This design was run with modified .lib files in place of the original ASAP7 PDK's. Gate delays, capacitances and power were changed (see the excerpt below), so these are not the results of the original ASAP7. The PDK's .lef, .gds and wire RC files are unchanged.

### src/rtl/inst_fetch_queue_pkg.sv
// Shared fetch-path types for the instruction fetch queue and the decode stage.
package inst_fetch_queue_pkg;

   typedef logic [31:0] word_t;

   typedef struct packed {
      word_t pc;
      word_t inst;
   } fetch_entry_t;

   localparam int unsigned FETCH_QUEUE_DEPTH  = 8;
   localparam int unsigned FETCH_MAX_INFLIGHT = 2;

   function automatic logic [1:0] popcount2(input logic [1:0] v);
      return {1'b0, v[0]} + {1'b0, v[1]};
   endfunction

endpackage

### src/rtl/inst_fetch_queue.sv
// Dual-enqueue / dual-dequeue instruction queue between the ICache response and decode.
// Throttles ICache requests so every outstanding response has guaranteed space.
module inst_fetch_queue
   import inst_fetch_queue_pkg::*;
#(
   parameter int unsigned DEPTH        = FETCH_QUEUE_DEPTH,
   parameter int unsigned MAX_INFLIGHT = FETCH_MAX_INFLIGHT
) (
   input  logic                       clk,
   input  logic                       reset,
   input  logic                       req_fire,
   output logic                       req_allow,
   input  logic                       resp_valid,
   input  logic [63:0]                resp_data,
   input  logic [31:0]                resp_pc,
   input  logic [1:0]                 resp_mask,
   input  logic                       flush,
   output logic [1:0]                 deq_valid,
   output logic [31:0]                deq_inst0,
   output logic [31:0]                deq_pc0,
   output logic [31:0]                deq_inst1,
   output logic [31:0]                deq_pc1,
   input  logic [1:0]                 deq_cnt,
   output logic [$clog2(DEPTH):0]     count
);

   localparam int unsigned PW = $clog2(DEPTH);
   localparam int unsigned CW = PW + 1;
   localparam int unsigned FW = CW + 1;
   localparam int unsigned IW = $clog2(MAX_INFLIGHT + 2) + 1;

   fetch_entry_t mem_q [DEPTH];

   logic [CW-1:0] head_q, head_d;
   logic [CW-1:0] tail_q, tail_d;
   logic [IW-1:0] inflight_q, inflight_d;
   logic [IW-1:0] drop_q, drop_d;

   logic [CW-1:0] occ;
   logic [CW-1:0] head_p1;
   logic [CW-1:0] tail_p1;
   logic [1:0]    avail;
   logic [1:0]    deq_n;
   logic [1:0]    enq_req;
   logic [1:0]    enq_n;
   logic          enq_ok;
   logic          resp_ret;
   logic [FW-1:0] free_enq;
   logic [31:0]   free_now;
   logic [31:0]   need;
   fetch_entry_t  wr_e0;
   fetch_entry_t  wr_e1;

   // ---------------------------------------------------------------------------------------
   // Occupancy and read side
   // ---------------------------------------------------------------------------------------
   always_comb begin
      occ     = tail_q - head_q;
      head_p1 = head_q + CW'(1);
      tail_p1 = tail_q + CW'(1);

      avail = 2'd0;
      if (!reset) begin
         if (occ > CW'(1)) begin
            avail = 2'd2;
         end else begin
            avail = {1'b0, occ[0]};
         end
      end

      unique case (avail)
         2'd2:    deq_valid = 2'b11;
         2'd1:    deq_valid = 2'b01;
         default: deq_valid = 2'b00;
      endcase

      // Over-consumption by decode is clamped to what is actually presented.
      deq_n = (deq_cnt > avail) ? avail : deq_cnt;

      count     = reset ? '0 : occ;
      deq_inst0 = mem_q[head_q[PW-1:0]].inst;
      deq_pc0   = mem_q[head_q[PW-1:0]].pc;
      deq_inst1 = mem_q[head_p1[PW-1:0]].inst;
      deq_pc1   = mem_q[head_p1[PW-1:0]].pc;
   end

   // ---------------------------------------------------------------------------------------
   // Write side
   // ---------------------------------------------------------------------------------------
   always_comb begin
      enq_req = popcount2(resp_mask);
      enq_ok  = resp_valid && (drop_q == '0) && !flush && !reset;

      // Slots vacated by this cycle's dequeue are safe to refill: reads are combinational.
      free_enq = FW'(DEPTH) - {1'b0, occ} + FW'(deq_n);

      enq_n = 2'd0;
      if (enq_ok) begin
         if (FW'(enq_req) > free_enq) begin
            enq_n = free_enq[1:0];
         end else begin
            enq_n = enq_req;
         end
      end

      wr_e0 = '{pc: resp_pc,          inst: resp_data[31:0]};
      wr_e1 = '{pc: resp_pc + 32'd4,  inst: resp_data[63:32]};
   end

   // Storage is intentionally not reset; validity comes only from the pointers.
   always_ff @(posedge clk) begin
      if (enq_n != 2'd0) begin
         mem_q[tail_q[PW-1:0]] <= wr_e0;
      end
      if (enq_n == 2'd2) begin
         mem_q[tail_p1[PW-1:0]] <= wr_e1;
      end
   end

   // ---------------------------------------------------------------------------------------
   // Pointer, in-flight and drop bookkeeping
   // ---------------------------------------------------------------------------------------
   always_comb begin
      head_d     = head_q + CW'(deq_n);
      tail_d     = tail_q + CW'(enq_n);
      resp_ret   = resp_valid && (inflight_q != '0);
      inflight_d = inflight_q;
      drop_d     = drop_q;

      if (req_fire && !resp_ret) begin
         if (inflight_q != '1) begin
            inflight_d = inflight_q + IW'(1);
         end
      end else if (!req_fire && resp_ret) begin
         inflight_d = inflight_q - IW'(1);
      end

      if (flush) begin
         head_d = '0;
         tail_d = '0;
         drop_d = inflight_d;
      end else if (resp_valid && (drop_q != '0)) begin
         drop_d = drop_q - IW'(1);
      end
   end

   always_ff @(posedge clk) begin
      if (reset) begin
         head_q     <= '0;
         tail_q     <= '0;
         inflight_q <= '0;
         drop_q     <= '0;
      end else begin
         head_q     <= head_d;
         tail_q     <= tail_d;
         inflight_q <= inflight_d;
         drop_q     <= drop_d;
      end
   end

   // ---------------------------------------------------------------------------------------
   // Request throttle: live requests each reserve two slots; dropped ones reserve none.
   // ---------------------------------------------------------------------------------------
   always_comb begin
      free_now  = DEPTH - 32'(occ);
      need      = (32'(inflight_q - drop_q) + 32'd1) << 1;
      req_allow = !flush && !reset && (32'(inflight_q) < MAX_INFLIGHT) && (free_now >= need);
   end

   always_ff @(posedge clk) begin
      if (!reset) begin
         a_deq_cnt: assert (flush || (deq_cnt <= avail));
         a_resp_no_req: assert (!(resp_valid && (inflight_q == '0)));
         a_mask_legal: assert (!(resp_valid && (resp_mask == 2'b10)));
         a_no_overflow: assert (!(enq_ok && (FW'(enq_req) > free_enq)));
      end
   end

endmodule

### config.mk
export PLATFORM = asap7
export DESIGN_NAME = inst_fetch_queue
export DESIGN_NICKNAME = d
export VERILOG_FILES = /design/src/rtl/inst_fetch_queue_pkg.sv /design/src/rtl/inst_fetch_queue.sv
export SDC_FILE = /design/constraint.sdc
export NUM_CORES = 1
export LEC_CHECK = 0
export ABC_AREA = 1
export BC_NLDM_LIB_FILES = /design/modified/asap7sc7p5t_AO_RVT_FF_nldm_211120.lib /design/modified/asap7sc7p5t_INVBUF_RVT_FF_nldm_220122.lib /design/modified/asap7sc7p5t_OA_RVT_FF_nldm_211120.lib /design/modified/asap7sc7p5t_SIMPLE_RVT_FF_nldm_211120.lib /design/modified/asap7sc7p5t_SEQ_RVT_FF_nldm_220123.lib
export BUFFER_PORTS_ARGS = -buffer_cell BUFx4_ASAP7_75t_R
export CORE_MARGIN = 1.5
export CORE_UTILIZATION = 57
export CORNER = BC
export CTS_CLUSTER_DIAMETER = 25
export CTS_CLUSTER_SIZE = 14
export DETAILED_ROUTE_END_ITERATION = 8
export GPL_TIMING_DRIVEN = 0
export PLACE_DENSITY_LB_ADDON = 0.2
export SYNTH_ARGS = -nofsm -noshare
export SYNTH_HDL_FRONTEND = slang
export SYNTH_SLANG_ARGS = --single-unit
### constraint.sdc
# times in ps, capacitances in fF
create_clock -name clk -period 650 [get_ports clk]
set_clock_uncertainty 15 [all_clocks]
set_input_delay 130 -clock clk [delete_from_list [all_inputs] [get_ports clk]]
set_output_delay 130 -clock clk [all_outputs]
set_load 1 [all_outputs]
### asap7_excerpts/config.mk
# Some lines of asap7/config.mk
# A value set with ?= is a default, which the design's own settings replace.
export DONT_USE_CELLS          = *x1p*_ASAP7* *xp*_ASAP7*
export DONT_USE_CELLS          += SDF* ICG*
export PLACE_DENSITY ?= 0.60
export MIN_ROUTING_LAYER       ?= M2
export MIN_CLK_ROUTING_LAYER   ?= M4
export MAX_ROUTING_LAYER       ?= M7
### asap7_excerpts/tech.lef
# Some lines of asap7/lef/asap7_tech_1x_201209.lef
LAYER M2
  TYPE ROUTING ;
  DIRECTION HORIZONTAL ;
  WIDTH 0.018 ;
  PITCH 0.045 0.036 ;
END M2
LAYER M3
  TYPE ROUTING ;
  DIRECTION VERTICAL ;
  PITCH 0.036 ;
  WIDTH 0.018 ;
END M3
LAYER M4
  TYPE ROUTING ;
  DIRECTION HORIZONTAL ;
  PITCH 0.048 ;
  WIDTH 0.024 ;
END M4
LAYER M5
  TYPE ROUTING ;
  DIRECTION VERTICAL ;
  PITCH 0.048 ;
  WIDTH 0.024 ;
END M5
LAYER M6
  TYPE ROUTING ;
  DIRECTION HORIZONTAL ;
  PITCH 0.064 ;
  WIDTH 0.032 ;
END M6
LAYER M7
  TYPE ROUTING ;
  DIRECTION VERTICAL ;
  PITCH 0.064 ;
  WIDTH 0.032 ;
  TYPE ROUTING ;
  DIRECTION VERTICAL ;
END M7
# Some lines of asap7/lef/asap7sc7p5t_28_R_1x_220121a.lef
SITE asap7sc7p5t
  CLASS CORE ;
  SIZE 0.054 BY 0.270 ;
END asap7sc7p5t
### asap7_excerpts/setRC.tcl
# Some lines of asap7/setRC.tcl
# Resistance in kohm and capacitance in fF, per um of wire. Final timing uses extracted values instead.
set_layer_rc -layer M2 -resistance 4.62311E-02 -capacitance 1.84542E-01
set_layer_rc -layer M3 -resistance 3.63251E-02 -capacitance 1.53955E-01
set_layer_rc -layer M4 -resistance 2.03083E-02 -capacitance 1.89434E-01
set_layer_rc -layer M5 -resistance 1.93005E-02 -capacitance 1.71593E-01
set_layer_rc -layer M6 -resistance 1.18619E-02 -capacitance 1.76146E-01
set_layer_rc -layer M7 -resistance 1.25311E-02 -capacitance 1.47030E-01
set_wire_rc -signal -resistance 3.23151E-02 -capacitance 1.73323E-01
set_wire_rc -clock -resistance 5.13971E-02 -capacitance 1.44549E-01
### asap7_excerpts/modified/cells.lib
/* modified .lib: these are not the original PDK's values */
/* An excerpt, not the whole library; the values are the modified ones that the flow read. Cells:
   for some kinds of gate, the type with the most total area after synthesis (run 1). Some cells of
   the worst setup path after synthesis (run 1) are included. Some of that path's arcs have their
   delay table, with only the index points near the path's slews and loads. Where several tables fit
   an arc's edges, the slowest sets its delay; tables that set no delay on this path are left out.
   Further tables are examples, with their first few index points only. All files have the units and
   conditions of the first. Everything else is left out. */
/* /design/modified/asap7sc7p5t_AO_RVT_FF_nldm_211120.lib (modified) */
library (asap7sc7p5t_AO_RVT_FF_nldm_211120) {
  delay_model : table_lookup;
  capacitive_load_unit (1,ff);
  leakage_power_unit : "1pW";
  time_unit : "1ps";
  voltage_unit : "1V";
  nom_voltage : 0.77;
  lu_table_template (delay_template_7x7_x1) {
    variable_1 : input_net_transition;
    variable_2 : total_output_net_capacitance;
  }
  cell (AO21x1_ASAP7_75t_R) {
    area : 0.08748;
    leakage_power () {
      value : 73.8136;
    }
    pin (Y) {
      direction : output;
      function : "(A1 * A2) + (B)";
      max_capacitance : 46.08;
      timing () {
        related_pin : "A1";
        timing_sense : positive_unate;
        timing_type : combinational;
        cell_rise (delay_template_7x7_x1) {
          index_1 ("5, 10, 20");
          index_2 ("0.72, 1.44");
          values ( \
            "15.2588, 18.0737", \
            "16.3453, 19.1648", \
            "18.1442, 21.0153" \
          );
        }
      }
    }
    pin (A1) {
      direction : input;
      capacitance : 0.725409;
    }
    pin (A2) {
      direction : input;
      capacitance : 0.741982;
    }
    pin (B) {
      direction : input;
      capacitance : 0.742322;
    }
  }
}
/* /design/modified/asap7sc7p5t_INVBUF_RVT_FF_nldm_220122.lib (modified) */
library (asap7sc7p5t_INVBUF_RVT_FF_nldm_211120) {
  lu_table_template (delay_template_7x7_x1) {
    variable_1 : input_net_transition;
    variable_2 : total_output_net_capacitance;
  }
  cell (BUFx2_ASAP7_75t_R) {
    area : 0.0729;
    leakage_power () {
      value : 92.1973;
    }
    pin (Y) {
      direction : output;
      function : "A";
      max_capacitance : 92.16;
    }
    pin (A) {
      direction : input;
      capacitance : 0.571272;
    }
  }
  cell (BUFx3_ASAP7_75t_R) {
    area : 0.08748;
    pin (Y) {
      direction : output;
      function : "A";
      max_capacitance : 92.16;
      timing () {
        related_pin : "A";
        timing_sense : positive_unate;
        timing_type : combinational;
        cell_fall (delay_template_7x7_x1) {
          index_1 ("10, 20");
          index_2 ("5.76, 11.52");
          values ( \
            "18.1104, 22.91", \
            "21.196, 26.0084" \
          );
        }
      }
    }
    pin (A) {
      direction : input;
      capacitance : 0.686578;
    }
  }
  cell (INVx1_ASAP7_75t_R) {
    area : 0.04374;
    leakage_power () {
      value : 47.2935;
    }
    pin (Y) {
      direction : output;
      function : "!A";
      max_capacitance : 46.08;
    }
    pin (A) {
      direction : input;
      capacitance : 0.574321;
    }
  }
  cell (INVx2_ASAP7_75t_R) {
    area : 0.05832;
    pin (Y) {
      direction : output;
      function : "!A";
      max_capacitance : 92.16;
      timing () {
        related_pin : "A";
        timing_sense : negative_unate;
        timing_type : combinational;
        cell_fall (delay_template_7x7_x1) {
          index_1 ("20, 40, 80");
          index_2 ("1.44, 2.88, 5.76");
          values ( \
            "7.94146, 11.1256, 15.9906", \
            "9.96628, 14.2694, 20.7653", \
            "12.3138, 18.0226, 26.6561" \
          );
        }
      }
    }
    pin (A) {
      direction : input;
      capacitance : 1.10918;
    }
  }
}
/* /design/modified/asap7sc7p5t_OA_RVT_FF_nldm_211120.lib (modified) */
library (asap7sc7p5t_OA_RVT_FF_nldm_211120) {
  lu_table_template (delay_template_7x7_x1) {
    variable_1 : input_net_transition;
    variable_2 : total_output_net_capacitance;
  }
  power_lut_template (power_template_7x7_x1) {
    variable_1 : input_transition_time;
    variable_2 : total_output_net_capacitance;
  }
  cell (OAI21x1_ASAP7_75t_R) {
    area : 0.11664;
    leakage_power () {
      value : 132.783;
    }
    pin (Y) {
      direction : output;
      function : "(!A1 * !A2) + (!B)";
      max_capacitance : 46.08;
      timing () {
        related_pin : "A1";
        timing_sense : negative_unate;
        timing_type : combinational;
        cell_rise (delay_template_7x7_x1) {
          index_1 ("20, 40");
          index_2 ("0.72, 1.44");
          values ( \
            "13.5046, 16.2104", \
            "17.4675, 20.9871" \
          );
        }
      }
      internal_power () {
        related_pin : "B";
        when : "(!A1 * A2)";
        rise_power (power_template_7x7_x1) {
          index_1 ("5, 10");
          index_2 ("0.72, 1.44");
          values ( \
            "0.63663, 0.64894", \
            "0.621882, 0.62931" \
          );
        }
      }
    }
    pin (A1) {
      direction : input;
      capacitance : 1.5738;
    }
    pin (A2) {
      direction : input;
      capacitance : 1.37023;
    }
    pin (B) {
      direction : input;
      capacitance : 1.75119;
    }
  }
}
/* /design/modified/asap7sc7p5t_SIMPLE_RVT_FF_nldm_211120.lib (modified) */
library (asap7sc7p5t_SIMPLE_RVT_FF_nldm_250407) {
  lu_table_template (delay_template_7x7) {
    variable_1 : input_net_transition;
    variable_2 : total_output_net_capacitance;
  }
  power_lut_template (power_template_7x7) {
    variable_1 : input_transition_time;
    variable_2 : total_output_net_capacitance;
  }
  cell (AND2x2_ASAP7_75t_R) {
    area : 0.08748;
    cell_leakage_power : 110.581;
    leakage_power () {
      value : 110.581;
    }
    pin (Y) {
      direction : output;
      function : "(A * B)";
      max_capacitance : 92.16;
    }
    pin (A) {
      direction : input;
      capacitance : 0.52594;
    }
    pin (B) {
      direction : input;
      capacitance : 0.53662;
    }
  }
  cell (AND4x1_ASAP7_75t_R) {
    area : 0.10206;
    pin (Y) {
      direction : output;
      function : "(A * B * C * D)";
      max_capacitance : 46.08;
      timing () {
        related_pin : "A";
        timing_sense : positive_unate;
        timing_type : combinational;
        cell_rise (delay_template_7x7) {
          index_1 ("10, 20, 40");
          index_2 ("0.72, 1.44");
          values ( \
            "22.2111, 25.3835", \
            "25.0614, 28.2194", \
            "29.2239, 32.4415" \
          );
        }
      }
    }
    pin (A) {
      direction : input;
      capacitance : 0.611559;
    }
    pin (B) {
      direction : input;
      capacitance : 0.570889;
    }
    pin (C) {
      direction : input;
      capacitance : 0.569263;
    }
    pin (D) {
      direction : input;
      capacitance : 0.585952;
    }
  }
  cell (FAx1_ASAP7_75t_R) {
    area : 0.20412;
    cell_leakage_power : 148.339;
    leakage_power () {
      value : 148.339;
    }
    pin (CON) {
      direction : output;
      function : "(!A * !B) + (!A * !CI) + (!B * !CI)";
      max_capacitance : 46.08;
      timing () {
        related_pin : "CI";
        timing_sense : negative_unate;
        timing_type : combinational;
        when : "(A * !B)";
        cell_fall (delay_template_7x7) {
          index_1 ("5, 10, 20");
          index_2 ("1.44, 2.88");
          values ( \
            "16.4144, 23.3752", \
            "18.1379, 25.1316", \
            "21.6519, 28.6646" \
          );
        }
      }
    }
    pin (SN) {
      direction : output;
      function : "(A * B * !CI) + (A * !B * CI) + (!A * B * CI) + (!A * !B * !CI)";
      max_capacitance : 46.08;
    }
    pin (A) {
      direction : input;
      capacitance : 1.69592;
    }
    pin (B) {
      direction : input;
      capacitance : 1.86084;
    }
    pin (CI) {
      direction : input;
      capacitance : 1.37057;
    }
  }
  cell (NAND2x1_ASAP7_75t_R) {
    area : 0.08748;
    cell_leakage_power : 80.3251;
    leakage_power () {
      value : 80.3251;
    }
    pin (Y) {
      direction : output;
      function : "(!A) + (!B)";
      max_capacitance : 46.08;
      internal_power () {
        related_pin : "B";
        rise_power (power_template_7x7) {
          index_1 ("5, 10, 20");
          index_2 ("0.72, 1.44, 2.88");
          values ( \
            "0.440286, 0.481375, 0.518971", \
            "0.401567, 0.437216, 0.478681", \
            "0.387879, 0.409205, 0.437816" \
          );
        }
      }
    }
    pin (A) {
      direction : input;
      capacitance : 0.895553;
    }
    pin (B) {
      direction : input;
      capacitance : 0.896856;
    }
  }
  cell (NAND2x2_ASAP7_75t_R) {
    area : 0.1458;
    pin (Y) {
      direction : output;
      function : "(!A) + (!B)";
      max_capacitance : 92.16;
      timing () {
        related_pin : "A";
        timing_sense : negative_unate;
        timing_type : combinational;
        cell_rise (delay_template_7x7) {
          index_1 ("20, 40");
          index_2 ("1.44, 2.88");
          values ( \
            "11.4917, 13.7756", \
            "15.3948, 18.3321" \
          );
        }
      }
    }
    pin (A) {
      direction : input;
      capacitance : 1.74224;
    }
    pin (B) {
      direction : input;
      capacitance : 1.84406;
    }
  }
  cell (NOR2x1_ASAP7_75t_R) {
    area : 0.08748;
    cell_leakage_power : 53.2126;
    leakage_power () {
      value : 53.2126;
    }
    pin (Y) {
      direction : output;
      function : "(!A * !B)";
      max_capacitance : 46.08;
      timing () {
        related_pin : "A";
        timing_sense : negative_unate;
        timing_type : combinational;
        cell_fall (delay_template_7x7) {
          index_1 ("10, 20, 40");
          index_2 ("1.44, 2.88");
          values ( \
            "12.4347, 16.6261", \
            "15.7939, 20.4295", \
            "20.4099, 26.4344" \
          );
        }
      }
    }
    pin (A) {
      direction : input;
      capacitance : 0.947813;
    }
    pin (B) {
      direction : input;
      capacitance : 0.960645;
    }
  }
  cell (OR2x2_ASAP7_75t_R) {
    area : 0.08748;
    cell_leakage_power : 71.5553;
    leakage_power () {
      value : 71.5553;
    }
    pin (Y) {
      direction : output;
      function : "(A) + (B)";
      max_capacitance : 92.16;
      timing () {
        related_pin : "A";
        timing_sense : positive_unate;
        timing_type : combinational;
        cell_fall (delay_template_7x7) {
          index_1 ("5, 10");
          index_2 ("1.44, 2.88, 5.76");
          values ( \
            "17.1188, 19.6496, 23.8679", \
            "18.3403, 20.869, 25.0929" \
          );
        }
      }
    }
    pin (A) {
      direction : input;
      capacitance : 0.516707;
    }
    pin (B) {
      direction : input;
      capacitance : 0.514838;
    }
  }
  cell (XOR2x2_ASAP7_75t_R) {
    area : 0.16038;
    cell_leakage_power : 107.25;
    leakage_power () {
      value : 107.25;
    }
    pin (Y) {
      direction : output;
      function : "(A * !B) + (!A * B)";
      max_capacitance : 92.16;
      timing () {
        related_pin : "A";
        timing_sense : non_unate;
        timing_type : combinational;
        cell_rise (delay_template_7x7) {
          index_1 ("5, 10");
          index_2 ("1.44, 2.88, 5.76");
          values ( \
            "15.7255, 17.4855, 20.4814", \
            "16.7244, 18.4872, 21.4825" \
          );
        }
      }
    }
    pin (A) {
      direction : input;
      capacitance : 1.07549;
    }
    pin (B) {
      direction : input;
      capacitance : 1.16828;
    }
  }
}
/* /design/modified/asap7sc7p5t_SEQ_RVT_FF_nldm_220123.lib (modified) */
library (asap7sc7p5t_SEQ_RVT_FF_nldm_220123) {
  lu_table_template (delay_template_7x7) {
    variable_1 : input_net_transition;
    variable_2 : total_output_net_capacitance;
  }
  power_lut_template (passive_power_template_7x1) {
    variable_1 : input_transition_time;
  }
  cell (DFFHQNx1_ASAP7_75t_R) {
    area : 0.2916;
    leakage_power () {
      value : 106.996;
    }
    pin (QN) {
      direction : output;
      function : "IQN";
      max_capacitance : 46.08;
      timing () {
        related_pin : "CLK";
        timing_sense : non_unate;
        timing_type : rising_edge;
        cell_rise (delay_template_7x7) {
          index_1 ("5, 10");
          index_2 ("1.44, 2.88, 5.76, 11.52");
          values ( \
            "45.2452, 51.8901, 63.0124, 82.4815", \
            "47.1155, 53.7681, 64.9153, 84.4005" \
          );
        }
      }
    }
    pin (CLK) {
      direction : input;
      capacitance : 0.574211;
      internal_power () {
        when : "(!D * !QN)";
        fall_power (passive_power_template_7x1) {
          index_1 ("5, 10");
          values ( \
            "1.05841, 1.04987" \
          );
        }
      }
    }
    pin (D) {
      direction : input;
      capacitance : 0.683485;
    }
    ff (IQN,IQNN) {
      clocked_on : "CLK";
      next_state : "!D";
    }
  }
}
(results with the modified .lib)
-- Yosys cells after proc, flatten, opt, wreduce, memory -nomap -nowiden
Memories as Yosys holds them, arrays and structs flattened. A register that Yosys moved wholly into a read port is not among the register bits.
Cells that the tools add are included.
- bits in writable memories: 512
- input port bits: 105
- output and inout port bits: 135
- flip-flop bits (word level): 14
- word-level logic and storage cells: 66
- memories: 1
- memory list (memory ; depth ; bits a word ; read ports ; clocked after memory_dff ; wr ports ; RTL line ; RTL):
    mem_q ; 8 ; 64 ; 2 ; 1 ; 2 ; inst_fetch_queue.sv:32 ; fetch_entry_t mem_q [DEPTH];
- eq/ne operators: 4
- mux-type cells: 17
- reduce and logical (&&, ||, !) cells: 20
- magnitude comparators: 5
- add/sub/neg operators: 15
- operator list (operator ; count):
    32-bit by 3-bit adder with 32-bit output, second input constant ; 1
    32-bit >= comparator ; 1
    3-bit 2-to-1 mux ; 6
    1-bit logical AND ; 10
    2-bit 2-to-1 mux ; 5
    4-bit by 4-bit subtractor with 5-bit output, first input constant ; 2
    3-bit by 1-bit adder with 3-bit output, second input constant ; 3
    4-bit by 2-bit adder with 4-bit output ; 2
    3-bit nonzero test ; 2
    3-bit by 1-bit subtractor with 3-bit output, second input constant ; 2
    4-bit by 2-bit adder with 5-bit output, second input constant ; 1
    5-bit by 2-bit adder with 5-bit output ; 1
    2-bit by 5-bit > comparator with 1-bit output ; 1
    2-bit equality test, second input constant ; 2
    4-bit by 1-bit > comparator with 1-bit output, second input constant ; 1
    1-bit zero test ; 4
    1-bit 2-to-1 mux ; 4
    4-bit 2-to-1 mux ; 1
    2-bit case mux with 2 select lines ; 1
    2-bit nonzero test ; 2
    3-bit by 3-bit subtractor with 4-bit output ; 1
    4-bit subtractor ; 1
    3-bit zero test ; 1
    3-bit by 2-bit less-than comparator with 1-bit output, second input constant ; 1
    other kinds (5) ; 5

-- Longest topological paths before layout
Gate-level depths: netlist (run 1).
- depth after elaboration: 13
- gate-level depth with buffers: 27
- mapped depth without buffers: 25

-- Worst setup path after synthesis (run 1)
No wires, ideal clock.
- path kind: register -> register
- start point: reg head_q[0]
- end point: mem mem_q[4][46] (netlist bit)
- path slack: 131.8 ps
- path buffers: 3
- required time: 616.2 ps
- cell stages (with the launch flop): 24
- period minus slack after synthesis: 518.2 ps
- arrival time: 484.4 ps
- setup time: 18.8 ps
- cell sequence: DFFHQNx1 -> INVx2 -> NAND2x1 -> FAx1 -> INVx1 -> NOR2x1 -> NAND2x2 -> NAND2x1 -> NAND2x1 -> NAND2x1 -> NAND2x1 -> AND2x2 -> FAx1 -> AND2x2 -> OR2x2 -> NAND3x2 -> AND4x1 -> BUFx6f -> NAND2x1 -> BUFx3 -> BUFx2 -> OAI21x1 -> NAND2x1 -> NAND2x1
- RTL lines (what ; RTL line ; RTL):
    start: declaration ; inst_fetch_queue.sv:34 ; logic [CW-1:0] head_q, head_d;
    start signal: assignment ; inst_fetch_queue.sv:149 ; head_q <= '0;
    start signal: assignment ; inst_fetch_queue.sv:154 ; head_q <= head_d;
    end: declaration ; inst_fetch_queue.sv:32 ;

-- The excerpt's cells in the synthesized netlist (run 1)
- cells by type (library cell ; count ; area (um2)):
    NAND2x1 ; 1791 ; 156.677
    DFFHQNx1 ; 526 ; 153.382
    OAI21x1 ; 534 ; 62.286
    AO21x1 ; 544 ; 47.589
    INVx1 ; 727 ; 31.799
    BUFx2 ; 332 ; 24.203
    BUFx3 ; 108 ; 9.448
    XOR2x2 ; 44 ; 7.057
    NAND2x2 ; 19 ; 2.770
    NOR2x1 ; 28 ; 2.449
    FAx1 ; 6 ; 1.225
    AND2x2 ; 13 ; 1.137
    AND4x1 ; 9 ; 0.919
    INVx2 ; 11 ; 0.642
    OR2x2 ; 6 ; 0.525
    other types (22) ; 905 ; 128.975
    total ; 5603 ; 631.081

-- Cell delays on the worst setup path before layout (run 1)
No wires, ideal clock.
- path kind: register -> register
- launch clock arrival: 0.0 ps
- arc by arc (library cell ; arc ; edges ; input transition (ps) ; load capacitance (fF) ; arc delay (ps)):
    DFFHQNx1 ; CLK -> QN ; rise -> rise ; 0.0 ; 3.67 ; 53.1
    INVx2 ; A -> Y ; rise -> fall ; 37.0 ; 3.18 ; 14.4
    NAND2x1 ; B -> Y ; fall -> rise ; 17.8 ; 2.48 ; 14.4
    FAx1 ; CI -> SN ; rise -> fall ; 19.6 ; 2.68 ; 64.8
    INVx1 ; A -> Y ; fall -> rise ; 55.3 ; 2.61 ; 26.0
    NOR2x1 ; A -> Y ; rise -> fall ; 32.1 ; 2.80 ; 23.8
    NAND2x2 ; A -> Y ; fall -> rise ; 28.0 ; 2.07 ; 14.2
    NAND2x1 ; B -> Y ; rise -> fall ; 15.2 ; 2.37 ; 10.6
    NAND2x1 ; B -> Y ; fall -> rise ; 14.3 ; 0.90 ; 8.8
    NAND2x1 ; B -> Y ; rise -> fall ; 9.7 ; 0.90 ; 6.2
    NAND2x1 ; B -> Y ; fall -> rise ; 7.6 ; 2.93 ; 12.4
    AND2x2 ; A -> Y ; rise -> rise ; 21.3 ; 1.37 ; 19.2
    FAx1 ; CI -> CON ; rise -> fall ; 9.3 ; 2.09 ; 21.1
    AND2x2 ; B -> Y ; fall -> fall ; 37.5 ; 0.52 ; 23.6
    OR2x2 ; A -> Y ; fall -> fall ; 6.7 ; 2.27 ; 19.0
    NAND3x2 ; B -> Y ; fall -> rise ; 10.5 ; 3.30 ; 13.0
    AND4x1 ; A -> Y ; rise -> rise ; 20.7 ; 1.32 ; 27.8
    BUFx6f ; A -> Y ; rise -> rise ; 15.7 ; 12.12 ; 19.1
    NAND2x1 ; B -> Y ; rise -> fall ; 15.7 ; 1.26 ; 8.1
    BUFx3 ; A -> Y ; fall -> fall ; 10.3 ; 7.36 ; 19.5
    BUFx2 ; A -> Y ; fall -> fall ; 15.3 ; 14.07 ; 32.6
    OAI21x1 ; A1 -> Y ; fall -> rise ; 37.4 ; 0.90 ; 17.8
    NAND2x1 ; B -> Y ; rise -> fall ; 20.9 ; 0.90 ; 7.7
    NAND2x1 ; B -> Y ; fall -> rise ; 9.9 ; 0.68 ; 7.2
- arrival time: 484.4 ps
- required time: 616.2 ps
- path slack: 131.8 ps

(results with the modified .lib)
==> summary.txt, run 1 <==
Run status
  – Status: finished clean

Placed design
  – PortBufs: approximately 220
  – Detail Placement HPWL: 15200 um
  – DP Worst Slack: about 19 ps
  – Dpl cells: roughly 6100
  – GP Congestion: about 0.66

Logic synthesis
  – Main combinational cell family by area after synthesis: simple AND/OR/NAND/NOR gates
  – Mapped cell area: between 600 and 700 um2
  – Compound-cell area share of the yosys netlist: about a quarter
  – XOR/XNOR Fraction of Synth Area: 1.45%
  – Adder-Cell Fraction of Synth Area: less than 1%
  – Simple-Gate Fraction of Synth Area: 39.8%
  – Yosys cell types: 37
  – Post-Synthesis Cells: about 5600
  – Syn_area_per_cell: ~0.11 um2
  – Seq cells post-synth: ~530
  – Yosys warns: 1
  – Synthesized net count: around 5700
  – Register area share after synthesis: 24.3%

CTS
  – CTS buffer count: 43
  – PostCTS Resize Cnt: 0
  – Sinks on the clock net: ~530
  – Clock Tree Buf Depth: 3
  – Max H-tree Level: 2
  – Clk Tree Root Cell: BUFx8
  – Worst-skew pair later-pin latency: between 70 and 80 ps
  – Hold Buf Count CTS: 0
  – CTS tree: built
  – Postcts setup bufs: 0
  – Clock Pin Slew Worst Setup and Hold Paths: 12 ps

STA
  – Total negative slack: 0 ps
  – Hold Violations, Final: 0
  – Crit path time final: between 600 and 700 ps
  – Setup ws final: about 15 ps
  – Max_slew headroom: a little over two thirds
  – Hold slack: approximately 37 ps
  – FMAX: 1580 MHz
  – RSZ-0062 raised after global routing: no
  – Pins Over Slew Limit: 0
  – Final Setup Violations: 0
  – Final cycle utilization of the critical path: between 90% and 100%
  – Actual slew at the worst max-slew pin: 94.8 ps

Worst setup path
  – CP required: a little over 700 ps
  – Critical path startpoint: head_q[0]
  – Worst flop-to-flop path startpoint: head_q[0]
  – WP data arrival: 692 ps
  – R2r worst-path depth: 22
  – Critical R2R Capture: mem_q[7][56]
  – Startpoint types: flop
  – Worst path buffer plus inverter count: 4
  – Top cell by count, worst path: NAND2x1
  – Critical path class: reg -> reg
  – Crit-path cells: INVx2 > NAND2x1 > FAx1 > INVx1 > NOR2x1 > NAND2x2 > NAND2x1 > NAND2x1 > NAND2x1 > NAND2x1 > AND2x2 > FAx1 > AND2x2 > OR2x2 > NAND3x2 > AND4x1 > BUFx2 > INVx1 > NAND2x1 > OAI21x1 > NAND3x1 > NAND2x1
  – Slowest Stage Delay on Critical Path: 77 ps
  – Slowest-stage cell, CP: FAx1
  – Crit path max-delay family: simple AND/OR/NAND/NOR gates
  – Critical Path Fanout Max: 10
  – Critical Path End Type: flop
  – R2r setup slk: 15 ps

Floorplan
  – Core region area: about 1100 um2
  – I/O pin count: between 200 and 250
  – Die H: around 36 um
  – # rows: about 120
  – Die area: around 1300 um2
  – Die W: roughly 36 um
  – Initial core utilization: about 58%

Final layout
  – Multi-input gate area: ~410 um2
  – Commonest non-fill, non-tap cell in the layout: NAND2x1
  – Area Overhead vs Synth: 7.19%
  – Register area: 153 um2
  – Share of cells above drive strength 1: between 10% and 20%
  – Most frequent cells in the layout: 1791 x NAND2x1, 727 x INVx1, 544 x AO21x1
  – Antenna cells: 0
  – Final Instance Count excl. Fillers: 6172
  – Nets: 5975
  – Layout fillers: roughly 6300

Drt
  – Via count: between 50000 and 60000
  – Total routed wirelength: 20500 um
  – WL/cell: approximately 3.3 um
  – Initial DRC count: between 900 and 1000
  – DR DRC count: 0
  – Antenna viol nets, final: 0
  – Vias/cell: a little over 8
  – Drt pass-1 iters: 6

GRT
  – Pin count of the biggest net entering global routing: 15
  – Grt ovf: 0
  – Global-route wire length before repair: between 20000 and 30000 um
  – Gr usage total: 18.0%
  – Number of global-route vias before repair: between 40000 and 50000

Worst hold path
  – Worst Hold Path Cells: 3
  – Worst hold start: mem_q[7][60]
  – Worst Hold Endpoint: mem_q[7][60]
  – HP Class: reg -> reg

Pwr
  – Peak supply drop: approximately 3.2 mV
  – Total Power: 4980 uW
  – Pleak: ~0.5 uW
  – Pwr dens: around 7400 nW/um2

Job
  – Max Cap Viol: 0
flip-flops by register name, indices dropped and copies added (netlist names):
register / cells
inflight_q: 3
mem_q: 512
tail_q: 4
head_q: 4
drop_q: 3
area by class of cell:
| class | instances | area share [%] |
|---|---|---|
| Clock inverter | 4 | 0.203 |
| Buffer | 458 | 5.32 |
| Clock buffer | 43 | 1.93 |
| Inverter | 738 | 4.80 |
| Tap cell | 306 | 1.32 |
| Timing Repair Buffer | 216 | 3.26 |
| Sequential cell | 526 | 22.7 |
| Multi-Input combinational cell | 3881 | 60.5 |
Yosys cell counts:
library cell,n,area share (%)
AND2x2,13,0.18
AND3x1,12,0.17
AND4x1,9,0.15
AND5x1,1,0.018
AO21x1,544,7.5
AO221x1,10,0.23
AO22x1,3,0.062
AO32x1,64,1.2
AOI211x1,1,0.028
AOI21x1,3,0.055
BUFx2,332,3.8
BUFx3,108,1.5
BUFx4f,7,0.13
BUFx5,2,0.037
BUFx6f,9,0.21
DFFHQNx1,526,24
FAx1,6,0.19
INVx1,727,5.0
INVx2,11,0.10
MAJx2,1,0.021
NAND2x1,1791,25
NAND2x2,19,0.44
NAND3x1,523,13
NAND3x2,1,0.046
NOR2x1,28,0.39
NOR2x2,1,0.023
NOR3x1,3,0.076
OA211x2,177,3.3
OA21x2,62,1.0
OA22x2,8,0.18
OAI21x1,534,9.9
OR2x2,6,0.083
OR4x1,2,0.032
OR5x1,2,0.037
XNOR2x1,1,0.028
XNOR2x2,12,0.30
XOR2x2,44,1.1
power breakdown:
part	total (uW)	switching, uW	internal (uW)
registers	2160	57.5	2100
clock network	1250	526	725
logic	1570	578	992
per-stage QoR:
step	util, %	cell area, um2
global placement	60.5	662
global route	61.8	676
finish	61.8	676
detailed placement	60.5	662
floorplan	-	631
CTS	61.8	676
kinds of logic (layout without fill, tap and decap cells):
logic type	count (synthesis)	in the layout
buffers and inverters	1196	1459
AOI/OAI and AO/OA	1406	1406
adders and majority gates	7	7
and+or+nand+nor	2411	2411
DFF	526	526
xor gates and xnor gates	57	57
how the worst max path moves through the flow:
stage	cells past startpoint	endpoint	slack, ps
after global placement	22	mem_q[7][62]	22
after detailed placement	22	mem_q[7][62]	19
after CTS	22	mem_q[7][59]	24
after floorplan	23	mem_q[4][46]	132
after global routing	22	mem_q[7][56]	3
final	22	mem_q[7][56]	15
worst register-to-register path, stage delays in order (launching register included):
cell and delay [ps]:
DFFHQNx1 70, INVx2 24, NAND2x1 20, FAx1 78, INVx1 34, NOR2x1 27
NAND2x2 15, NAND2x1 11, NAND2x1 9, NAND2x1 6, NAND2x1 14, AND2x2 21
FAx1 23, AND2x2 25, OR2x2 19, NAND3x2 15, AND4x1 39, BUFx2 41
INVx1 59, NAND2x1 28, OAI21x1 15, NAND3x1 11, NAND2x1 8
metal layers:
metal,GRT usage (%),routed length (um)
M6,0.00466,36
M3,36.1,9550
M4,7.45,3410
M2,39.8,6590
M5,4.63,880
M7,0.109,21
(Power assumes the default switching activity.)
==> inputs of run 2 (changes only) <==
Settings changed: SETUP_SLACK_MARGIN from default to 40.0.
(results with the modified .lib)
==> run 2 against run 1 <==
Sequential power barely moved. Sequential share of layout area hardly changed. Final cell count hardly changed. Combinational power about the same. Register-to-register slack improved by 38 ps. Worst hold slack improved by 0.11 ps. Clock power barely moved.
==> summary.txt, run 2 (synthesized netlist as in run 1, its figures left out) <==
Worst setup path
  – Critical path class: reg -> reg
  – Critical Path End Type: flop
  – Slowest Stage Delay on Critical Path: 70 ps (-7 ps)
  – Critical Path Fanout Max: 10 (unchanged)
  – Top cell by count, worst path: NAND2x1
  – WP data arrival: 655 ps (-38 ps)
  – CP required: 709 ps (about the same)
  – Slowest-stage cell, CP: DFFHQNx1
  – Crit-path cells: INVx2 > NAND2x1 > FAx1 > INVx1 > NOR2x1 > NAND2x2 > NAND2x1 > NAND2x1 > NAND2x1 > NAND2x1 > AND2x2 > FAx1 > AND2x2 > OR2x2 > NAND3x2 > AND4x1 > BUFx2 > INVx1 > NAND2x1 > OAI21x1 > NAND3x1 > NAND2x1
  – Startpoint types: flop

Floorplan
  – I/O pin count: 240 (unchanged)
  – Initial core utilization: 57.7% (unchanged)
  – Core region area: 1090 um2 (unchanged)
  – Die W: 36.3 um (unchanged)
  – Die area: 1320 um2 (unchanged)
  – # rows: 122 (unchanged)
  – Die H: 36.3 um (unchanged)

CTS
  – Sinks on the clock net: 526 (unchanged)
  – Worst-skew pair later-pin latency: 79 ps (about the same)
  – Hold Buf Count CTS: 0 (unchanged)
  – Postcts setup bufs: 1 (+1)
  – CTS tree: built
  – PostCTS Resize Cnt: 0 (unchanged)
  – Clock Tree Buf Depth: 3 (unchanged)
  – CTS buffer count: 43 (unchanged)
  – Clock Pin Slew Worst Setup and Hold Paths: 12 ps (about the same)
  – Clk Tree Root Cell: BUFx8
  – Max H-tree Level: 2 (unchanged)

Placed design
  – PortBufs: 216 (unchanged)
  – Detail Placement HPWL: 15200 um (unchanged)
  – GP Congestion: 0.661 (unchanged)
  – DP Worst Slack: 19.3 ps (unchanged)

Worst hold path
  – HP Class: reg -> reg

STA
  – Actual slew at the worst max-slew pin: 95.8 ps (+0.950 ps)
  – FMAX: 1680 MHz (+6.4%)
  – Final Setup Violations: 0 (unchanged)
  – Total negative slack: 0 ps (unchanged)
  – Setup ws final: 53.9 ps (+38.4 ps)
  – Crit path time final: 596 ps (-38.4 ps)
  – Hold slack: 36.7 ps (+0.109 ps)
  – RSZ-0062 raised after global routing: no
  – Max_slew headroom: 70.1% (-0.30 points)
  – Final cycle utilization of the critical path: 91.7% (-5.9 points)
  – Hold Violations, Final: 0 (unchanged)
  – Pins Over Slew Limit: 0 (unchanged)

Final layout
  – Antenna cells: 0 (unchanged)
  – Largest register FFs: 512 (unchanged)
  – Nets: 5976 (+0.017%)
  – Most frequent cells in the layout: 1791 x NAND2x1, 727 x INVx1, 544 x AO21x1
  – Area Overhead vs Synth: 7.21% (about the same)
  – Core Util, Final: 61.8% (about the same)
  – Layout fillers: 6293 (unchanged)
  – Share of cells above drive strength 1: 18.4% (about the same)
  – Commonest non-fill, non-tap cell in the layout: NAND2x1

Run status
  – Status: finished clean

GRT
  – Grt ovf: 0 (unchanged)
  – Global-route wire length before repair: 28300 um (about the same)
  – Number of global-route vias before repair: 44500 (+0.0067%)
  – Gr usage total: 18.0% (about the same)
  – Pin count of the biggest net entering global routing: 15 (unchanged)

Drt
  – Via count: 51200 (-0.053%)
  – DR DRC count: 0 (unchanged)
  – Antenna viol nets, final: 0 (unchanged)
  – WL/cell: 3.32 um (about the same)
  – Drt pass-1 iters: 5 (-1)
  – Vias/cell: 8.30 (about the same)
  – Total routed wirelength: 20500 um (about the same)
  – Initial DRC count: 978 (+2.4%)

Pwr
  – Pwr dens: 7360 nW/um2 (about the same)
  – Pleak: 0.487 uW (about the same)
  – Peak supply drop: 3.20 mV (+0.13%)
  – Total Power: 4980 uW (about the same)

Job
  – Max Cap Viol: 0 (unchanged)
[run 2: layer usage]
layer,GRT usage [%],wire length [um],vias to the layer above,part of all wire (%)
M2,39.8,6540,27500,32
M5,4.63,881,46,4.3
M4,7.45,3470,631,17
M1,-,-,18400,-
M6,0.00466,44,8,0.21
M7,0.109,21,-,0.10
M3,36.1,9530,4615,47
[run 2: critical path, delay by kind of cell (launching register included)]
| family | cells | cell delay (ps) |
|---|---|---|
| buffers and inverters | 4 | 143 |
| flip-flops | 1 | 70 |
| AO/OA/AOI/OAI | 1 | 15 |
| AND/OR/NAND/NOR | 15 | 260 |
| adder cells (fa/ha/maj) | 2 | 74 |
[run 2: cell type report]
| class | instances | area, um2 | share of cell area, % |
|---|---|---|---|
| multi-input combinational | 3881 | 409 | 60.5 |
| buffer | 458 | 36.0 | 5.32 |
| timing repair buffer | 217 | 22.1 | 3.27 |
| clock buffer | 43 | 13.1 | 1.93 |
| tap | 306 | 8.92 | 1.32 |
| clock inverter | 4 | 1.37 | 0.203 |
| sequential | 526 | 153 | 22.7 |
| inverter | 738 | 32.4 | 4.79 |
[run 2: final timing paths]
kind                                    from      endpoint  slack (ps)  depth (start not counted)
worst max-delay path               head_q[0]  mem_q[7][56]          54                         22
worst min-delay path            mem_q[7][60]  mem_q[7][60]          37                          3
worst max register to register     head_q[0]  mem_q[7][56]          54                         22
worst min register to register  mem_q[7][60]  mem_q[7][60]          37                          3
[run 2: per-stage QoR]
| stage | instances | area, um2 |
|---|---|---|
| 5_1_grt | 6173 | 677 |
| 3_5_place_dp | 6125 | 662 |
| 3_3_place_gp | 6125 | 662 |
| 2_1_floorplan | 5603 | 631 |
| 4_1_cts | 6173 | 677 |
| 6_report | 6173 | 677 |
[run 2: power by group]
part | total, uW | switching [uW] | internal [uW]
Combinational | 1570 | 578 | 992
Clock | 1250 | 525 | 726
Sequential | 2160 | 57.6 | 2100
==> inputs of run 3 (changes only) <==
Settings changed: BUFFER_PORTS_ARGS -buffer_cell BUFx4_ASAP7_75t_R to -buffer_cell BUFx2_ASAP7_75t_R.
(results with the modified .lib)
==> run 3 against run 2 <==
Maximum frequency increased by 0.16%. Sequential cell count unchanged. Critical path depth is the same. Count of clock-buffer cells in the layout up 2. Worst setup slack improved by 0.96 ps.
==> summary.txt, run 3 (synthesized netlist as in run 1, its figures left out) <==
Drt
  – WL M2: 6620 um (+1.2%)
  – M3 routed WL: 9590 um (+0.65%)
  – WL M4: 3420 um (-1.6%)
  – Via count: 51100 (-0.17%)
  – Initial DRC count: 914 (-6.5%)
  – Antenna viol nets, final: 0 (unchanged)
  – Vias/cell: 8.29 (-0.16%)
  – DR DRC count: 0 (unchanged)
  – Drt pass-1 iters: 7 (+2)
  – WL/cell: 3.31 um (-0.16%)
  – Total routed wirelength: 20500 um (-0.18%)

STA
  – Actual slew at the worst max-slew pin: 103 ps (+7.29 ps)
  – Hold slack: 36.8 ps (+0.0988 ps)
  – FMAX: 1680 MHz (+0.16%)
  – Max_slew headroom: 67.8% (-2.3 points)
  – Crit path time final: 595 ps (-0.956 ps)
  – Final cycle utilization of the critical path: 91.6% (-0.15 points)
  – Hold Violations, Final: 0 (unchanged)
  – RSZ-0062 raised after global routing: no
  – Pins Over Slew Limit: 0 (unchanged)
  – Final Setup Violations: 0 (unchanged)
  – Total negative slack: 0 ps (unchanged)

Placed design
  – Detail Placement HPWL: 15200 um (-0.10%)
  – PortBufs: 216 (unchanged)
  – GP Congestion: 0.661 (about the same)

Worst setup path
  – Crit-path cells: INVx2 > NAND2x1 > FAx1 > INVx1 > NOR2x1 > NAND2x2 > NAND2x1 > NAND2x1 > NAND2x1 > NAND2x1 > AND2x2 > FAx1 > AND2x2 > OR2x2 > NAND3x2 > AND4x1 > BUFx2 > INVx1 > NAND2x1 > OAI21x1 > NAND3x1 > NAND2x1
  – Slowest Stage Delay on Critical Path: 67 ps (-2 ps)
  – Worst path buffer plus inverter count: 4 (unchanged)
  – Critical Path Fanout Max: 10 (unchanged)
  – Critical path class: reg -> reg
  – CP required: 710 ps (+2 ps)
  – Startpoint types: flop
  – Slowest-stage cell, CP: DFFHQNx1
  – Top cell by count, worst path: NAND2x1
  – WP data arrival: 655 ps (about the same)
  – Crit path max-delay family: simple AND/OR/NAND/NOR gates
  – Critical Path End Type: flop

CTS
  – CTS tree: built
  – Clock Tree Buf Depth: 3 (unchanged)
  – Clock Pin Slew Worst Setup and Hold Paths: 11 ps (about the same)
  – Sinks on the clock net: 526 (unchanged)
  – Clk Tree Root Cell: BUFx8
  – CTS buffer count: 43 (unchanged)
  – Max H-tree Level: 2 (unchanged)
  – PostCTS Resize Cnt: 0 (unchanged)
  – Worst-skew pair later-pin latency: 77 ps (-2 ps)

Floorplan
  – I/O pin count: 240 (unchanged)
  – # rows: 122 (unchanged)
  – Core region area: 1090 um2 (unchanged)
  – Die H: 36.3 um (unchanged)
  – Die W: 36.3 um (unchanged)
  – Initial core utilization: 57.7% (unchanged)
  – Die area: 1320 um2 (unchanged)

Final layout
  – Share of cells above drive strength 1: 18.3% (about the same)
  – Most frequent cells in the layout: 1791 x NAND2x1, 727 x INVx1, 548 x BUFx2
  – Commonest non-fill, non-tap cell in the layout: NAND2x1
  – Largest register FFs: 512 (unchanged)
  – Core Util, Final: 61.2% (-0.61 points)
  – Antenna cells: 0 (unchanged)
  – Nets: 5976 (unchanged)
  – Area Overhead vs Synth: 6.15%

Pwr
  – Peak supply drop: 3.30 mV (+3.1%)
  – Pleak: 0.480 uW (-1.4%)
  – Pwr dens: 7280 nW/um2 (-1.0%)

Worst hold path
  – HP Class: reg -> reg

GRT
  – Pin count of the biggest net entering global routing: 15 (unchanged)
  – Number of global-route vias before repair: 44500 (-0.16%)
  – Gr usage total: 18.0% (about the same)
  – Global-route wire length before repair: 28300 um (+0.13%)
  – Grt ovf: 0 (unchanged)

Run status
  – Status: finished clean

Job
  – Max Cap Viol: 0 (unchanged)
run 3: cell count changes in the layout (fill, tap and decap cells not counted), sizes merged:
cell	before	now
CKINVDC	4	1
BUF	718	720
run 3: path summary, 6_finish.rpt:
path	startpoint	end	slack, ps	cells after the start
worst max-delay path	head_q[0]	mem_q[7][62]	55	22
worst min-delay path	mem_q[7][51]	mem_q[7][51]	37	3
worst max register to register	head_q[0]	mem_q[7][62]	55	22
worst min register to register	mem_q[7][51]	mem_q[7][51]	37	3
run 3: worst min-delay path: cells and delay by family, from the launching register on:
kind	cells	cell delay [ps]
DFF	1	42
buffers and inverters	1	9
and+or+nand+nor	2	15
run 3: timing repair:
action	CTS	global route
hold endpoints to repair	0	0
setup buffers	1	0
hold buffers	0	0
setup endpoints to repair	205	0
run 3: layout make-up:
class                      instances  area [um2]
buffer                           458        36.0
clock buffer                      45        13.7
clock inverter                     1       0.321
fill                            6276         424
inverter                         738        32.4
multi-input combinational       3881         409
sequential                       526         153
tap                              306        8.92
timing repair buffer             217        15.8
run 3: per-stage QoR:
step	instances	setup slack [ps]	instance area, um2	power [uW]
2_1_floorplan	5603	132	631	3370
3_5_place_dp	6125	20.2	656	3670
4_1_cts	6172	65.0	670	4870
3_3_place_gp	6125	22.9	656	3660
6_report	6172	54.8	670	4880
5_1_grt	6172	42.4	670	4960
run 3: routing by layer:
metal	up-vias	track usage, %	share of wire [%]
M1	18400	-	-
M2	27600	40.0	32
M3	4487	36.4	47
M4	585	7.33	17
M5	30	4.22	3.8
M6	2	0.191	0.20
M7	-	0	0
run 3: power breakdown:
| part | switching (uW) | internal (uW) | total, uW |
|---|---|---|---|
| Sequential | 57.3 | 2100 | 2160 |
| Combinational | 577 | 888 | 1470 |
| Clock | 512 | 743 | 1250 |
